[config.mk]
export PLATFORM = asap7
export DESIGN_NAME = udt_rx_parser
export DESIGN_NICKNAME = d
export VERILOG_FILES = /design/src/rtl/udt_rx_parser.sv
export SDC_FILE = /design/constraint.sdc
export NUM_CORES = 1
export LEC_CHECK = 0
export CORE_MARGIN = 1
export CORE_UTILIZATION = 57
export CORNER = TC
export DETAILED_ROUTE_END_ITERATION = 7
export DONT_BUFFER_PORTS = 1
export GPL_ROUTABILITY_DRIVEN = 0
export PLACE_DENSITY = 0.78
export SLEW_MARGIN = 20
export SYNTH_ARGS = -nofsm -noshare
export SYNTH_HDL_FRONTEND = slang
export SYNTH_SLANG_ARGS = --single-unit
[constraint.sdc]
# times in ps, capacitances in fF
create_clock -name rx_s_axis_aclk -period 355 [get_ports rx_s_axis_aclk]
set_input_delay 17.75 -clock rx_s_axis_aclk [delete_from_list [all_inputs] [get_ports rx_s_axis_aclk]]
set_output_delay 17.75 -clock rx_s_axis_aclk [all_outputs]
set_load 10 [all_outputs]
[src/rtl/udt_rx_parser.sv]
// Receive-side UDT depacketiser: filters UDP datagrams by destination port/IP, strips the
// 16-byte UDT header, passes data payload through with decoded sideband and decodes control packets.
//
// state   | meaning
// IDLE    | wait for header beat 0 (W0/W1), apply port/IP/runt filter
// HDR1    | header beat 1 (W2/W3), branch on data/control
// PAYLOAD | zero-latency payload passthrough to rx_s_axis
// CIF     | first control-information beat
// CDRAIN  | discard remaining control beats
// DROP    | discard the rest of a rejected datagram
module udt_rx_parser #(
    parameter logic [15:0] PORT        = 16'd10086,
    parameter logic [31:0] FPGA_IP_SRC = 32'hc0a8006f,
    parameter bit          CHECK_IP    = 1'b1
) (
    input  logic        rx_s_axis_aclk,
    input  logic        rx_s_axis_aresetn,
    input  logic        udp_rx_tvalid,
    output logic        udp_rx_tready,
    input  logic        udp_rx_tlast,
    input  logic [7:0]  udp_rx_tkeep,
    input  logic [63:0] udp_rx_tdata,
    input  logic [31:0] udp_rx_ip_dest,
    input  logic [15:0] udp_rx_port_dest,
    output logic        rx_s_axis_tvalid,
    input  logic        rx_s_axis_tready,
    output logic        rx_s_axis_tlast,
    output logic [63:0] rx_s_axis_tdata,
    output logic [7:0]  rx_s_axis_tkeep,
    output logic [30:0] rx_seq_num,
    output logic [1:0]  rx_msg_pos,
    output logic        rx_in_order,
    output logic [28:0] rx_msg_num,
    output logic [31:0] rx_timestamp,
    output logic [31:0] rx_sock_id,
    output logic        ctrl_pkt_valid,
    output logic [14:0] ctrl_type,
    output logic [15:0] ctrl_ext_type,
    output logic [31:0] ctrl_add_info,
    output logic [31:0] ctrl_cif0,
    output logic [31:0] stat_data_cnt,
    output logic [31:0] stat_ctrl_cnt,
    output logic [31:0] stat_drop_cnt
);

    typedef enum logic [2:0] {
        S_IDLE, S_HDR1, S_PAYLOAD, S_CIF, S_CDRAIN, S_DROP
    } state_t;

    function automatic logic [31:0] be32(input logic [31:0] x);
        return {x[7:0], x[15:8], x[23:16], x[31:24]};
    endfunction

    state_t      state_q, state_d;
    logic [31:0] w0_q, w0_d, w1_q, w1_d, cif_q, cif_d;
    logic [30:0] seq_num_q, seq_num_d;
    logic [1:0]  msg_pos_q, msg_pos_d;
    logic        in_order_q, in_order_d;
    logic [28:0] msg_num_q, msg_num_d;
    logic [31:0] timestamp_q, timestamp_d;
    logic [31:0] sock_id_q, sock_id_d;
    logic        ctrl_valid_q, ctrl_valid_d;
    logic [14:0] ctrl_type_q, ctrl_type_d;
    logic [15:0] ctrl_ext_q, ctrl_ext_d;
    logic [31:0] ctrl_info_q, ctrl_info_d;
    logic [31:0] ctrl_cif0_q, ctrl_cif0_d;
    logic [31:0] data_cnt_q, data_cnt_d;
    logic [31:0] ctrl_cnt_q, ctrl_cnt_d;
    logic [31:0] drop_cnt_q, drop_cnt_d;

    logic        in_payload;
    logic        beat;
    logic        keep_full;
    logic        hdr_ok;
    logic        emit;
    logic [31:0] emit_cif;

    assign in_payload = (state_q == S_PAYLOAD);
    assign udp_rx_tready = in_payload ? rx_s_axis_tready : 1'b1;
    assign beat = udp_rx_tvalid && udp_rx_tready;
    assign keep_full = (udp_rx_tkeep == 8'hFF);
    assign hdr_ok = keep_full && !udp_rx_tlast && (udp_rx_port_dest == PORT) &&
                    (!CHECK_IP || (udp_rx_ip_dest == FPGA_IP_SRC));

    // Payload is a pure wire path so the sink's backpressure reaches the UDP core the same cycle.
    assign rx_s_axis_tvalid = in_payload && udp_rx_tvalid;
    assign rx_s_axis_tlast  = in_payload && udp_rx_tlast;
    assign rx_s_axis_tdata  = in_payload ? udp_rx_tdata : 64'd0;
    assign rx_s_axis_tkeep  = in_payload ? udp_rx_tkeep : 8'd0;

    assign rx_seq_num     = seq_num_q;
    assign rx_msg_pos     = msg_pos_q;
    assign rx_in_order    = in_order_q;
    assign rx_msg_num     = msg_num_q;
    assign rx_timestamp   = timestamp_q;
    assign rx_sock_id     = sock_id_q;
    assign ctrl_pkt_valid = ctrl_valid_q;
    assign ctrl_type      = ctrl_type_q;
    assign ctrl_ext_type  = ctrl_ext_q;
    assign ctrl_add_info  = ctrl_info_q;
    assign ctrl_cif0      = ctrl_cif0_q;
    assign stat_data_cnt  = data_cnt_q;
    assign stat_ctrl_cnt  = ctrl_cnt_q;
    assign stat_drop_cnt  = drop_cnt_q;

    always_comb begin
        state_d      = state_q;
        w0_d         = w0_q;
        w1_d         = w1_q;
        cif_d        = cif_q;
        seq_num_d    = seq_num_q;
        msg_pos_d    = msg_pos_q;
        in_order_d   = in_order_q;
        msg_num_d    = msg_num_q;
        timestamp_d  = timestamp_q;
        sock_id_d    = sock_id_q;
        ctrl_valid_d = 1'b0;
        ctrl_type_d  = ctrl_type_q;
        ctrl_ext_d   = ctrl_ext_q;
        ctrl_info_d  = ctrl_info_q;
        ctrl_cif0_d  = ctrl_cif0_q;
        data_cnt_d   = data_cnt_q;
        ctrl_cnt_d   = ctrl_cnt_q;
        drop_cnt_d   = drop_cnt_q;
        emit         = 1'b0;
        emit_cif     = 32'd0;

        case (state_q)
            S_IDLE: begin
                if (beat) begin
                    if (hdr_ok) begin
                        w0_d    = be32(udp_rx_tdata[31:0]);
                        w1_d    = be32(udp_rx_tdata[63:32]);
                        state_d = S_HDR1;
                    end else begin
                        drop_cnt_d = drop_cnt_q + 32'd1;
                        state_d    = udp_rx_tlast ? S_IDLE : S_DROP;
                    end
                end
            end
            S_HDR1: begin
                if (beat) begin
                    if (!keep_full) begin
                        drop_cnt_d = drop_cnt_q + 32'd1;
                        state_d    = udp_rx_tlast ? S_IDLE : S_DROP;
                    end else if (!w0_q[31]) begin
                        if (udp_rx_tlast) begin
                            drop_cnt_d = drop_cnt_q + 32'd1;
                            state_d    = S_IDLE;
                        end else begin
                            seq_num_d   = w0_q[30:0];
                            msg_pos_d   = w1_q[31:30];
                            in_order_d  = w1_q[29];
                            msg_num_d   = w1_q[28:0];
                            timestamp_d = be32(udp_rx_tdata[31:0]);
                            sock_id_d   = be32(udp_rx_tdata[63:32]);
                            state_d     = S_PAYLOAD;
                        end
                    end else if (udp_rx_tlast) begin
                        emit    = 1'b1;
                        state_d = S_IDLE;
                    end else begin
                        state_d = S_CIF;
                    end
                end
            end
            S_PAYLOAD: begin
                if (beat && udp_rx_tlast) begin
                    data_cnt_d = data_cnt_q + 32'd1;
                    state_d    = S_IDLE;
                end
            end
            S_CIF: begin
                if (beat) begin
                    cif_d = be32(udp_rx_tdata[31:0]);
                    if (udp_rx_tlast) begin
                        emit     = 1'b1;
                        emit_cif = be32(udp_rx_tdata[31:0]);
                        state_d  = S_IDLE;
                    end else begin
                        state_d = S_CDRAIN;
                    end
                end
            end
            S_CDRAIN: begin
                if (beat && udp_rx_tlast) begin
                    emit     = 1'b1;
                    emit_cif = cif_q;
                    state_d  = S_IDLE;
                end
            end
            S_DROP: begin
                if (beat && udp_rx_tlast) begin
                    state_d = S_IDLE;
                end
            end
            default: state_d = S_IDLE;
        endcase

        // Control fields are committed together with the pulse so they never change mid-event.
        if (emit) begin
            ctrl_valid_d = 1'b1;
            ctrl_type_d  = w0_q[30:16];
            ctrl_ext_d   = w0_q[15:0];
            ctrl_info_d  = w1_q;
            ctrl_cif0_d  = emit_cif;
            ctrl_cnt_d   = ctrl_cnt_q + 32'd1;
        end
    end

    always_ff @(posedge rx_s_axis_aclk or negedge rx_s_axis_aresetn) begin
        if (!rx_s_axis_aresetn) begin
            state_q      <= S_IDLE;
            w0_q         <= 32'd0;
            w1_q         <= 32'd0;
            cif_q        <= 32'd0;
            seq_num_q    <= 31'd0;
            msg_pos_q    <= 2'd0;
            in_order_q   <= 1'b0;
            msg_num_q    <= 29'd0;
            timestamp_q  <= 32'd0;
            sock_id_q    <= 32'd0;
            ctrl_valid_q <= 1'b0;
            ctrl_type_q  <= 15'd0;
            ctrl_ext_q   <= 16'd0;
            ctrl_info_q  <= 32'd0;
            ctrl_cif0_q  <= 32'd0;
            data_cnt_q   <= 32'd0;
            ctrl_cnt_q   <= 32'd0;
            drop_cnt_q   <= 32'd0;
        end else begin
            state_q      <= state_d;
            w0_q         <= w0_d;
            w1_q         <= w1_d;
            cif_q        <= cif_d;
            seq_num_q    <= seq_num_d;
            msg_pos_q    <= msg_pos_d;
            in_order_q   <= in_order_d;
            msg_num_q    <= msg_num_d;
            timestamp_q  <= timestamp_d;
            sock_id_q    <= sock_id_d;
            ctrl_valid_q <= ctrl_valid_d;
            ctrl_type_q  <= ctrl_type_d;
            ctrl_ext_q   <= ctrl_ext_d;
            ctrl_info_q  <= ctrl_info_d;
            ctrl_cif0_q  <= ctrl_cif0_d;
            data_cnt_q   <= data_cnt_d;
            ctrl_cnt_q   <= ctrl_cnt_d;
            drop_cnt_q   <= drop_cnt_d;
        end
    end

endmodule
==> out/metrics.csv, run 1 <==
metric;value;unit
finalMaxSlewViolations;0;
yosysUniqueCellTypes;28;
crit_arrival;427;ps
clk_pin_slew_worst_paths;18;ps
slew_headroom;3.12;%
cts_max_path_buffers;3;
clock_sinks;418;
drc;0;
cts-htree-levels;1;
postSynthCellCount;1922;
cp-startpoint;state_q[1]$_DFFE_PN0P_;
p_clk_share;26.8;%
via_per_inst;7.26;
min_period_over_period;101;%
cts_buffers;23;
combPwrFrac;33.4;%
grt_pass1_wl;10900;um
skew;9.63;ps
first_pass_iters;5;
layout.cells.non_filler;2938;
initialDrtViolationCount;644;
grt_max_degree;157;
die_area;599;um2
power.internal;2110;uW
placed_cells_incl_taps;2502;
hold_class;primary input to flop;
fin_crit;358;ps
yosys_warnings;1;
rsz0062_at_grt;yes;
reg2reg_to;w1_q[0]$_DFFE_PN0P_;
fmax;2.79;GHz
routed_wl;7450;um
cp_max_fo;8;
hold_viol_final;0;
grt_overflow;0;
worst_pin_slew;310;ps
wl_m3;3640;um
switching_power;1530;uW
grt_pass1_vias;19200;
r2r_slack;-3;ps
critical_path_class;flop to flop;
dr_wl_m4;1310;um
setup_viol;4;
crit_required;424;ps
ios;519;
status;finished, violations left;
reg2reg_depth;10;
ant_nets;0;
insertion_delay;93;ps
hold_depth;5;
wl_m2;2100;um
start_util;58.1;%
dp_hpwl;4750;um
p_per_area;10200;nW/um2
maxCapViolCount;0;
timing.hold.ws;4.15;ps
utilization;72.1;%
avgRoutedWirePerCell;2.54;um
tritoncts;built;
cp-start-kind;flop;
yosysSeqAreaShare;55.0;%
area_growth;24.2;%
switching_share;42.0;%
worst_slack;-2.95;ps
final_layout_size_suffix_gt1_share;36.1;%
leakage;0.298;uW
die_height;24.5;um
core;496;um2
end_kind;flop;
fp.dieW;24.5;um
root_buffer;BUFx8;
vias;21300;
violations;setup timing;
sequentialPowerShare;39.7;%
dp_slack;0.433;ps
crit_path_end;w1_q[0]$_DFFE_PN0P_;
netlist_area;288;um2
irDropWorstVdd;7.09;mV
portBuffers;0;
worstReg2RegStart;state_q[1]$_DFFE_PN0P_;
antenna_cells;0;
rows;82;
synth.ff_latch_count;418;
nets;2883;
grtUsageTotal;14.3;%
synth.avg_cell_area;0.150;um2
==> what timing repair did <==
action | 4_1_cts | 5_1_grt
hold endpoints to repair | 620 | 2
hold buffers | 370 | 2
gates cloned | 0 | 6
setup endpoints to repair | 106 | 235
pin swaps | 15 | 23
setup buffers | 2 | 15
==> worst max-delay path, cell delays in order (launching register included) <==
cell         delay [ps]
DFFASRHQNx1          62
BUFx3                29
NAND2x2              12
OR2x2                31
OR3x1                33
OR5x1                49
BUFx3                28
BUFx12f              21
BUFx12f              22
NAND2x1              14
OA21x2               24
==> cell usage in the layout, fill, tap and decap left out, drive strengths merged, types with 17 or more instances in the layout <==
| cell type | count |
|---|---|
| XNOR2 | 88 |
| OA21 | 194 |
| NAND2 | 236 |
| AND2 | 151 |
| TIEHI | 418 |
| AOI21 | 33 |
| OR3 | 41 |
| BUF | 524 |
| INV | 354 |
| NOR2 | 49 |
| OR5 | 25 |
| AO21 | 101 |
| OR4 | 41 |
| OA211 | 33 |
| DFFASRHQN | 418 |
| AND4 | 17 |
==> through the flow <==
step	power [uW]	area [um2]	setup TNS [ps]
final	3640	358	-5.09
after global routing	3720	358	-181
after CTS	3630	352	-71.9
after detailed placement	2580	314	0
after global placement	2580	314	0
after floorplan	2430	306	0
==> per-layer routing <==
| metal | global-route usage [%] | vias to the layer above | share of wire [%] |
|---|---|---|---|
| M7 | 0 | - | 0.013 |
| M6 | 0 | 4 | 0.013 |
| M5 | 3.78 | 7 | 5.4 |
| M4 | 6.01 | 395 | 18 |
| M3 | 30.1 | 2205 | 49 |
| M2 | 30.5 | 11500 | 28 |
| M1 | - | 7250 | - |
==> sequential cells by signal, indices dropped and copies added (netlist names), 29 cells and up <==
register       flops
cif_q             32
ctrl_add_info     32
ctrl_cif0         32
rx_msg_num        29
rx_seq_num        31
rx_sock_id        32
rx_timestamp      32
stat_ctrl_cnt     32
stat_data_cnt     32
stat_drop_cnt     32
w0_q              32
w1_q              32
==> cells by family (layout without fill, tap and decap cells) <==
family / count (synthesis) / in the layout / share of synthesized area (%)
AO/OA/AOI/OAI: 371 / 371 / 13.0
XOR/XNOR: 88 / 88 / 5.01
buffers and inverters: 443 / 878 / 7.95
flip-flops: 418 / 418 / 55.0
other: 1 / 418 / 0.0152
AND/OR/NAND/NOR: 601 / 601 / 19.0
==> synth_stat cells <==
library cell  count  share of area, %
NAND2x1         236               7.2
BUFx3            16              0.49
BUFx4f            1             0.040
OR2x2            11              0.33
OR3x1            41               1.2
OA211x2          33               1.3
AO22x1            1             0.046
OR5x1            25               1.0
AND3x1           15              0.46
OA21x2          194               6.9
BUFx2            73               1.8
AO21x1          101               3.1
DFFASRHQNx1     418                55
AOI21x1          33               1.3
BUFx6f            6              0.30
TIEHIx1           1             0.015
AND4x1           17              0.60
AND5x1           12              0.49
NOR3x1            2              0.11
OR4x1            41               1.5
AO221x1           1             0.051
NAND3x1           1             0.056
NOR2x1           49               1.5
OAI21x1           8              0.32
XNOR2x1          22               1.3
INVx1           347               5.3
XNOR2x2          66               3.7
AND2x2          151               4.6
==> area by class of cell <==
class / count / area [um2]
flip-flops and latches: 418 / 158
fillers: 2091 / 138
multi-input cells: 1060 / 110
repair buffers: 490 / 41.9
tie cells: 418 / 18.3
inverters: 347 / 15.2
clock buffers: 34 / 8.37
well taps: 164 / 4.78
clock inverters: 7 / 0.569
==> worst min-delay path by stage <==
stage | startpoint | endpoint | slack, ps
final | udp_rx_tdata[30] | w0_q[6]$_DFFE_PN0P_ | 4
after global routing | udp_rx_tdata[14] | w0_q[22]$_DFFE_PN0P_ | 0.7
after CTS | udp_rx_tdata[36] | w1_q[28]$_DFFE_PN0P_ | 0.1
after detailed placement | rx_s_axis_aresetn | stat_data_cnt[29]$_DFFE_PN0P_ | -2
after global placement | rx_s_axis_aresetn | stat_data_cnt[27]$_DFFE_PN0P_ | -1
after floorplan | rx_s_axis_aresetn | cif_q[0]$_DFFE_PN0P_ | -3
==> power by group through the flow <==
stage / Combinational, uW / Clock, uW / Sequential [uW]
6_report: 1220 / 978 / 1450
5_1_grt: 1250 / 1020 / 1460
4_1_cts: 1200 / 979 / 1450
3_5_place_dp: 1110 / 0 / 1470
3_3_place_gp: 1100 / 0 / 1470
2_1_floorplan: 965 / 0 / 1470
Power figures use the tool's default switching activity.
==> run 2: changes to the inputs <==
==> constraint.sdc (replaced) <==
# times in ps, capacitances in fF
create_clock -name rx_s_axis_aclk -period 300 [get_ports rx_s_axis_aclk]
set_input_delay 15 -clock rx_s_axis_aclk [delete_from_list [all_inputs] [get_ports rx_s_axis_aclk]]
set_output_delay 15 -clock rx_s_axis_aclk [all_outputs]
set_load 10 [all_outputs]
==> out/metrics.csv, run 2 (same netlist as run 1, synthesis figures left out) <==
metric;value;unit;change
worstHoldStart;udp_rx_tdata[9];;was udp_rx_tdata[30]
crit_arrival;422;ps;was 427 ps
maxCapViolCount;0;;unchanged
slew_headroom;34.7;%;was 3.12%
placed_cells_incl_taps;2608;;was 2,502
finalMaxSlewViolations;0;;unchanged
dp_hpwl;5090;um;was 4750 um
cp-start-kind;flop;;unchanged
grtUsageTotal;16.6;%;was 14.3%
cts_max_path_buffers;3;;unchanged
layout_common_cells;DFFASRHQNx1 (418), TIEHIx1 (418), INVx1 (340);;was DFFASRHQNx1 (418), TIEHIx1 (418), BUFx2 (376)
avgRoutedWirePerCell;2.78;um;was 2.54 um
finalSetupTns;-10453;ps;was -5.09 ps
worstReg2RegStart;stat_data_cnt[12]$_DFFE_PN0P_;;was state_q[1]$_DFFE_PN0P_
grt_pass1_vias;20400;;was 19,200
setup_viol;400;;was 4
hold_class;primary input to flop;;unchanged
core;496;um2;unchanged
via_per_inst;7.40;;was 7.26
hold_end;w0_q[17]$_DFFE_PN0P_;;was w0_q[6]$_DFFE_PN0P_
num-fill-cells;1949;;was 2,091
cp_max_fo;8;;unchanged
clock_sinks;418;;unchanged
insertion_delay;99;ps;was 93 ps
grt_max_degree;195;;was 157
cts-htree-levels;1;;unchanged
violations;setup timing;;unchanged
routed_wl;8530;um;was 7450 um
timing.hold.ws;5.80;ps;was 4.15 ps
leakage;0.358;uW;was 0.298 uW
skew;11.1;ps;was 9.63 ps
irDropWorstVdd;7.68;mV;was 7.09 mV
first_pass_iters;4;;was 5
fp.dieW;24.5;um;unchanged
ios;519;;unchanged
drc;0;;unchanged
design_area;384;um2;was 358 um2
grt_pass1_wl;12200;um;was 10,900 um
crit_required;373;ps;was 424 ps
min_period_over_period;116;%;was 101%
start_util;58.1;%;unchanged
ant_nets;0;;unchanged
rsz0062_at_grt;yes;;unchanged
nets;3011;;was 2,883
postPlaceCellArea;326;um2;was 314 um2
fmax;2.87;GHz;was 2.79 GHz
die_height;24.5;um;unchanged
rows;82;;unchanged
reg2reg_depth;6;;was 10
area.sequential;158;um2;unchanged
p_per_area;11600;nW/um2;was 10,200 nW/um2
reg2reg_to;stat_data_cnt[29]$_DFFE_PN0P_;;was w1_q[0]$_DFFE_PN0P_
grt_overflow;0;;unchanged
worst_slack;-48.4;ps;was -2.95 ps
fin_crit;348;ps;was 358 ps
area_growth;33.3;%;was 24.2%
layout.cells.non_filler;3066;;was 2,938
hold_viol_final;0;;unchanged
final_layout_size_suffix_gt1_share;41.0;%;was 36.1%
multi_input_area;115;um2;was 110 um2
end_kind;flop;;unchanged
hold_depth;5;;unchanged
portBuffers;0;;unchanged
cts_buffers;23;;unchanged
vias;22700;;was 21,300
worst_pin_slew;209;ps;was 310 ps
r2r_slack;-48;ps;was -3 ps
root_buffer;BUFx8;;unchanged
initialDrtViolationCount;632;;was 644
clk_pin_slew_worst_paths;18;ps;about the same
status;finished, violations left;;unchanged
critical_path_class;flop to flop;;unchanged
die_area;599;um2;unchanged
antenna_cells;0;;unchanged
tritoncts;built;;unchanged
## run 2: cell count changes in the layout (fill, tap and decap cells not counted), moves of 31 or more
cell	before	now
NAND2x1	226	173
BUFx6f	14	59
NAND2x2	10	63
BUFx3	83	181
AND2x4	43	74
BUFx12f	10	41
BUFx2	376	318
AND2x2	108	77
## run 2: report_power, final
| group | total, uW | internal [uW] | switching (uW) |
|---|---|---|---|
| clock network | 1190 | 600 | 585 |
| registers | 1690 | 1570 | 121 |
| logic | 1590 | 428 | 1160 |
| total | 4470 | 2600 | 1870 |
## run 2: what timing repair did
item / CTS / global route
endpoints found under the hold margin: 616 / 30
pin swaps: 86 / 32
setup buffers: 33 / 37
gates cloned: 34 / 2
hold buffers: 318 / 1
setup endpoints to repair: 410 / 452
## run 2: worst max-delay path by stage
stage	start	endpoint	slack, ps	depth (start not counted)
after detailed placement	stat_data_cnt[13]$_DFFE_PN0P_	stat_data_cnt[26]$_DFFE_PN0P_	-52	6
final	stat_data_cnt[12]$_DFFE_PN0P_	stat_data_cnt[29]$_DFFE_PN0P_	-48	6
after floorplan	stat_data_cnt[13]$_DFFE_PN0P_	stat_data_cnt[26]$_DFFE_PN0P_	-53	7
after CTS	state_q[2]$_DFFE_PN0P_	stat_data_cnt[29]$_DFFE_PN0P_	-50	7
after global routing	state_q[1]$_DFFE_PN0P_	rx_s_axis_tdata[11]	-55	7
after global placement	stat_data_cnt[13]$_DFFE_PN0P_	stat_data_cnt[26]$_DFFE_PN0P_	-47	6
## run 2: worst max-delay path, cell delays in order (launching register included)
cell and delay [ps]:
DFFASRHQNx1 64, OR4x1 45, OR3x1 36, OR4x1 43
OR5x2 73, OR4x1 48, XNOR2x1 15
## run 2: cell type report
| type | count | share of cell area (%) |
|---|---|---|
| clock buffer | 31 | 2.18 |
| sequential | 418 | 41.3 |
| timing repair inverter | 2 | 0.0683 |
| inverter | 347 | 4.04 |
| clock inverter | 10 | 0.235 |
| multi-input combinational | 1062 | 30.0 |
| tap | 164 | 1.25 |
| timing repair buffer | 614 | 16.2 |
| tie | 418 | 4.76 |
## run 2: routing by layer
metal  routed length, um  up-vias  share of wire [%]  track usage (%)
M7                    10        -               0.12            0.151
M6                    16       10               0.19            0.126
M5                   544       18                6.4             5.34
M4                  1600      486                 19             8.26
M3                  4100     2526                 48             33.5
M2                  2260    12100                 26             34.8
M1                     -     7511                  -                -
## run 2: through the flow
| stage | util [%] | power, uW | setup slack (ps) |
|---|---|---|---|
| 2_1_floorplan | - | 2890 | -53.4 |
| 3_3_place_gp | 65.7 | 3130 | -47.0 |
| 3_5_place_dp | 65.7 | 3150 | -52.4 |
| 4_1_cts | 76.0 | 4430 | -49.9 |
| 5_1_grt | 77.4 | 4560 | -55.2 |
| 6_report | 77.4 | 4470 | -48.4 |
==> run 3: changes to the inputs <==
--- a/config.mk
+++ b/config.mk
@@ -5,13 +5,15 @@
 export SDC_FILE = /design/constraint.sdc
 export NUM_CORES = 1
 export LEC_CHECK = 0
+export CELL_PAD_IN_SITES_DETAIL_PLACEMENT = 2
+export CELL_PAD_IN_SITES_GLOBAL_PLACEMENT = 2
 export CORE_MARGIN = 1
-export CORE_UTILIZATION = 57
+export CORE_UTILIZATION = 38
 export CORNER = TC
 export DETAILED_ROUTE_END_ITERATION = 7
 export DONT_BUFFER_PORTS = 1
 export GPL_ROUTABILITY_DRIVEN = 0
-export PLACE_DENSITY = 0.78
+export PLACE_DENSITY_LB_ADDON = 0.1
 export SLEW_MARGIN = 20
 export SYNTH_ARGS = -nofsm -noshare
 export SYNTH_HDL_FRONTEND = slang
==> out/metrics.csv, run 3 (same netlist as run 1, synthesis figures left out) <==
metric;value;unit;change
status;finished, violations left;;unchanged
violations;slew limit, setup timing;;was setup timing
critical_path_class;flop to flop;;unchanged
utilization;54.8;%;was 77.4%
routed_wl;10200;um;was 8530 um
rows;101;;was 82
cts_buffers;25;;was 23
fp.dieW;29.5;um;was 24.5 um
area.sequential;158;um2;unchanged
area_growth;42.7;%;was 33.3%
min_period_over_period;121;%;was 116%
portBuffers;0;;unchanged
ios;519;;unchanged
tritoncts;built;;unchanged
p_total;4590;uW;was 4470 uW
timing.hold.ws;6.53;ps;was 5.80 ps
nets;3107;;was 3,011
irDropWorstVdd;8.73;mV;was 7.68 mV
p_per_area;11200;nW/um2;was 11,600 nW/um2
clk_pin_slew_worst_paths;18;ps;about the same
core;750;um2;was 496 um2
drc;0;;unchanged
hold_class;primary input to flop;;unchanged
rsz0062_at_grt;yes;;unchanged
setup_viol;459;;was 400
root_buffer;BUFx8;;unchanged
grt_pass1_wl;13500;um;was 12,200 um
finalSetupTns;-19547;ps;was -10,453 ps
grtUsageTotal;12.6;%;was 16.6%
grt_pass1_vias;21200;;was 20,400
antenna_cells;0;;unchanged
first_pass_iters;4;;unchanged
avgRoutedWirePerCell;3.14;um;was 2.78 um
cp-start-kind;flop;;unchanged
leakage;0.418;uW;was 0.358 uW
finalMaxSlewViolations;53;;was 0
grt_max_degree;161;;was 195
cts-htree-levels;1;;unchanged
grt_overflow;0;;unchanged
insertion_delay;100;ps;was 99 ps
skew;12.1;ps;was 11.1 ps
die_area;872;um2;was 599 um2
end_kind;flop;;unchanged
vias;23100;;was 22,700
dp_hpwl;5770;um;was 5090 um
multi_input_area;120;um2;was 115 um2
dp_slack;-55.6;ps;was -52.4 ps
fmax;2.75;GHz;was 2.87 GHz
final_layout_size_suffix_gt1_share;44.6;%;was 41.0%
maxCapViolCount;0;;unchanged
worst_slack;-64.1;ps;was -48.4 ps
cp_max_fo;6;;was 8
num-fill-cells;4789;;was 1,949
die_height;29.5;um;was 24.5 um
cts_max_path_buffers;3;;unchanged
via_per_inst;7.11;;was 7.40
slew_headroom;-10.6;%;was 34.7%
hold_viol_final;0;;unchanged
initialDrtViolationCount;359;;was 632
worst_pin_slew;354;ps;was 209 ps
ant_nets;0;;unchanged
crit_arrival;453;ps;was 422 ps
crit_required;389;ps;was 373 ps
layout_common_cells;DFFASRHQNx1 (418), TIEHIx1 (418), INVx1 (340);;unchanged
start_util;38.4;%;was 58.1%
clock_sinks;418;;unchanged
fin_crit;364;ps;was 348 ps
-- run 3: what timing repair did --
action,CTS,global route
endpoints found under the hold margin,618,3
setup buffers,37,67
setup endpoints to repair,428,464
pin swaps,86,103
hold buffers,335,1
cloned,32,33
-- run 3: per-layer routing --
metal	track usage, %	routed length [um]
M3	26.6	5100
M7	0	0
M2	27.1	3500
M4	5.29	1250
M6	0	0
M5	2.42	366
-- run 3: final timing paths --
check / start / to / slack (ps) / cells past startpoint
setup / recovery: state_q[0]$_DFFE_PN0P_ / rx_timestamp[7]$_DFFE_PN0P_ / -64 / 11
hold / removal: udp_rx_port_dest[0] / state_q[2]$_DFFE_PN0P_ / 7 / 5
setup reg to reg: state_q[0]$_DFFE_PN0P_ / rx_timestamp[7]$_DFFE_PN0P_ / -64 / 11
hold reg to reg: ctrl_cif0[27]$_DFFE_PN0P_ / ctrl_cif0[27]$_DFFE_PN0P_ / 58 / 1
max in group asynchronous: rx_s_axis_aresetn / w0_q[22]$_DFFE_PN0P_ / 105 / 8
min in group asynchronous: rx_s_axis_aresetn / ctrl_type[11]$_DFFE_PN0P_ / 9 / 6
-- run 3: stage by stage --
step                area (um2)  cells
floorplan                  310   2339
global placement           331   2719
detailed placement         331   2719
CTS                        385   3168
global route               411   3253
finish                     411   3253
-- run 3: report_power, final --
group | internal (uW) | switching, uW
clock network | 612 | 629
registers | 1570 | 124
logic | 465 | 1190
total | 2650 | 1940
-- run 3: worst max-delay path, cell delays in order (launching register included) --
cell	delay, ps
DFFASRHQNx1	67
BUFx3	33
BUFx6f	20
BUFx6f	16
BUFx6f	16
OR3x1	37
BUFx3	26
OR3x2	45
BUFx3	25
BUFx6f	20
BUFx12f	19
AO21x1	25
-- run 3: layout make-up --
class                   count  area share [%]
flip-flops and latches    418            38.5
multi-input cells        1061            29.2
repair buffers            709            19.7
tie cells                 418            4.45
inverters                 347            3.76
clock buffers              30            2.04
well taps                 253            1.79
clock inverters            15           0.376
repair inverters            2          0.0568
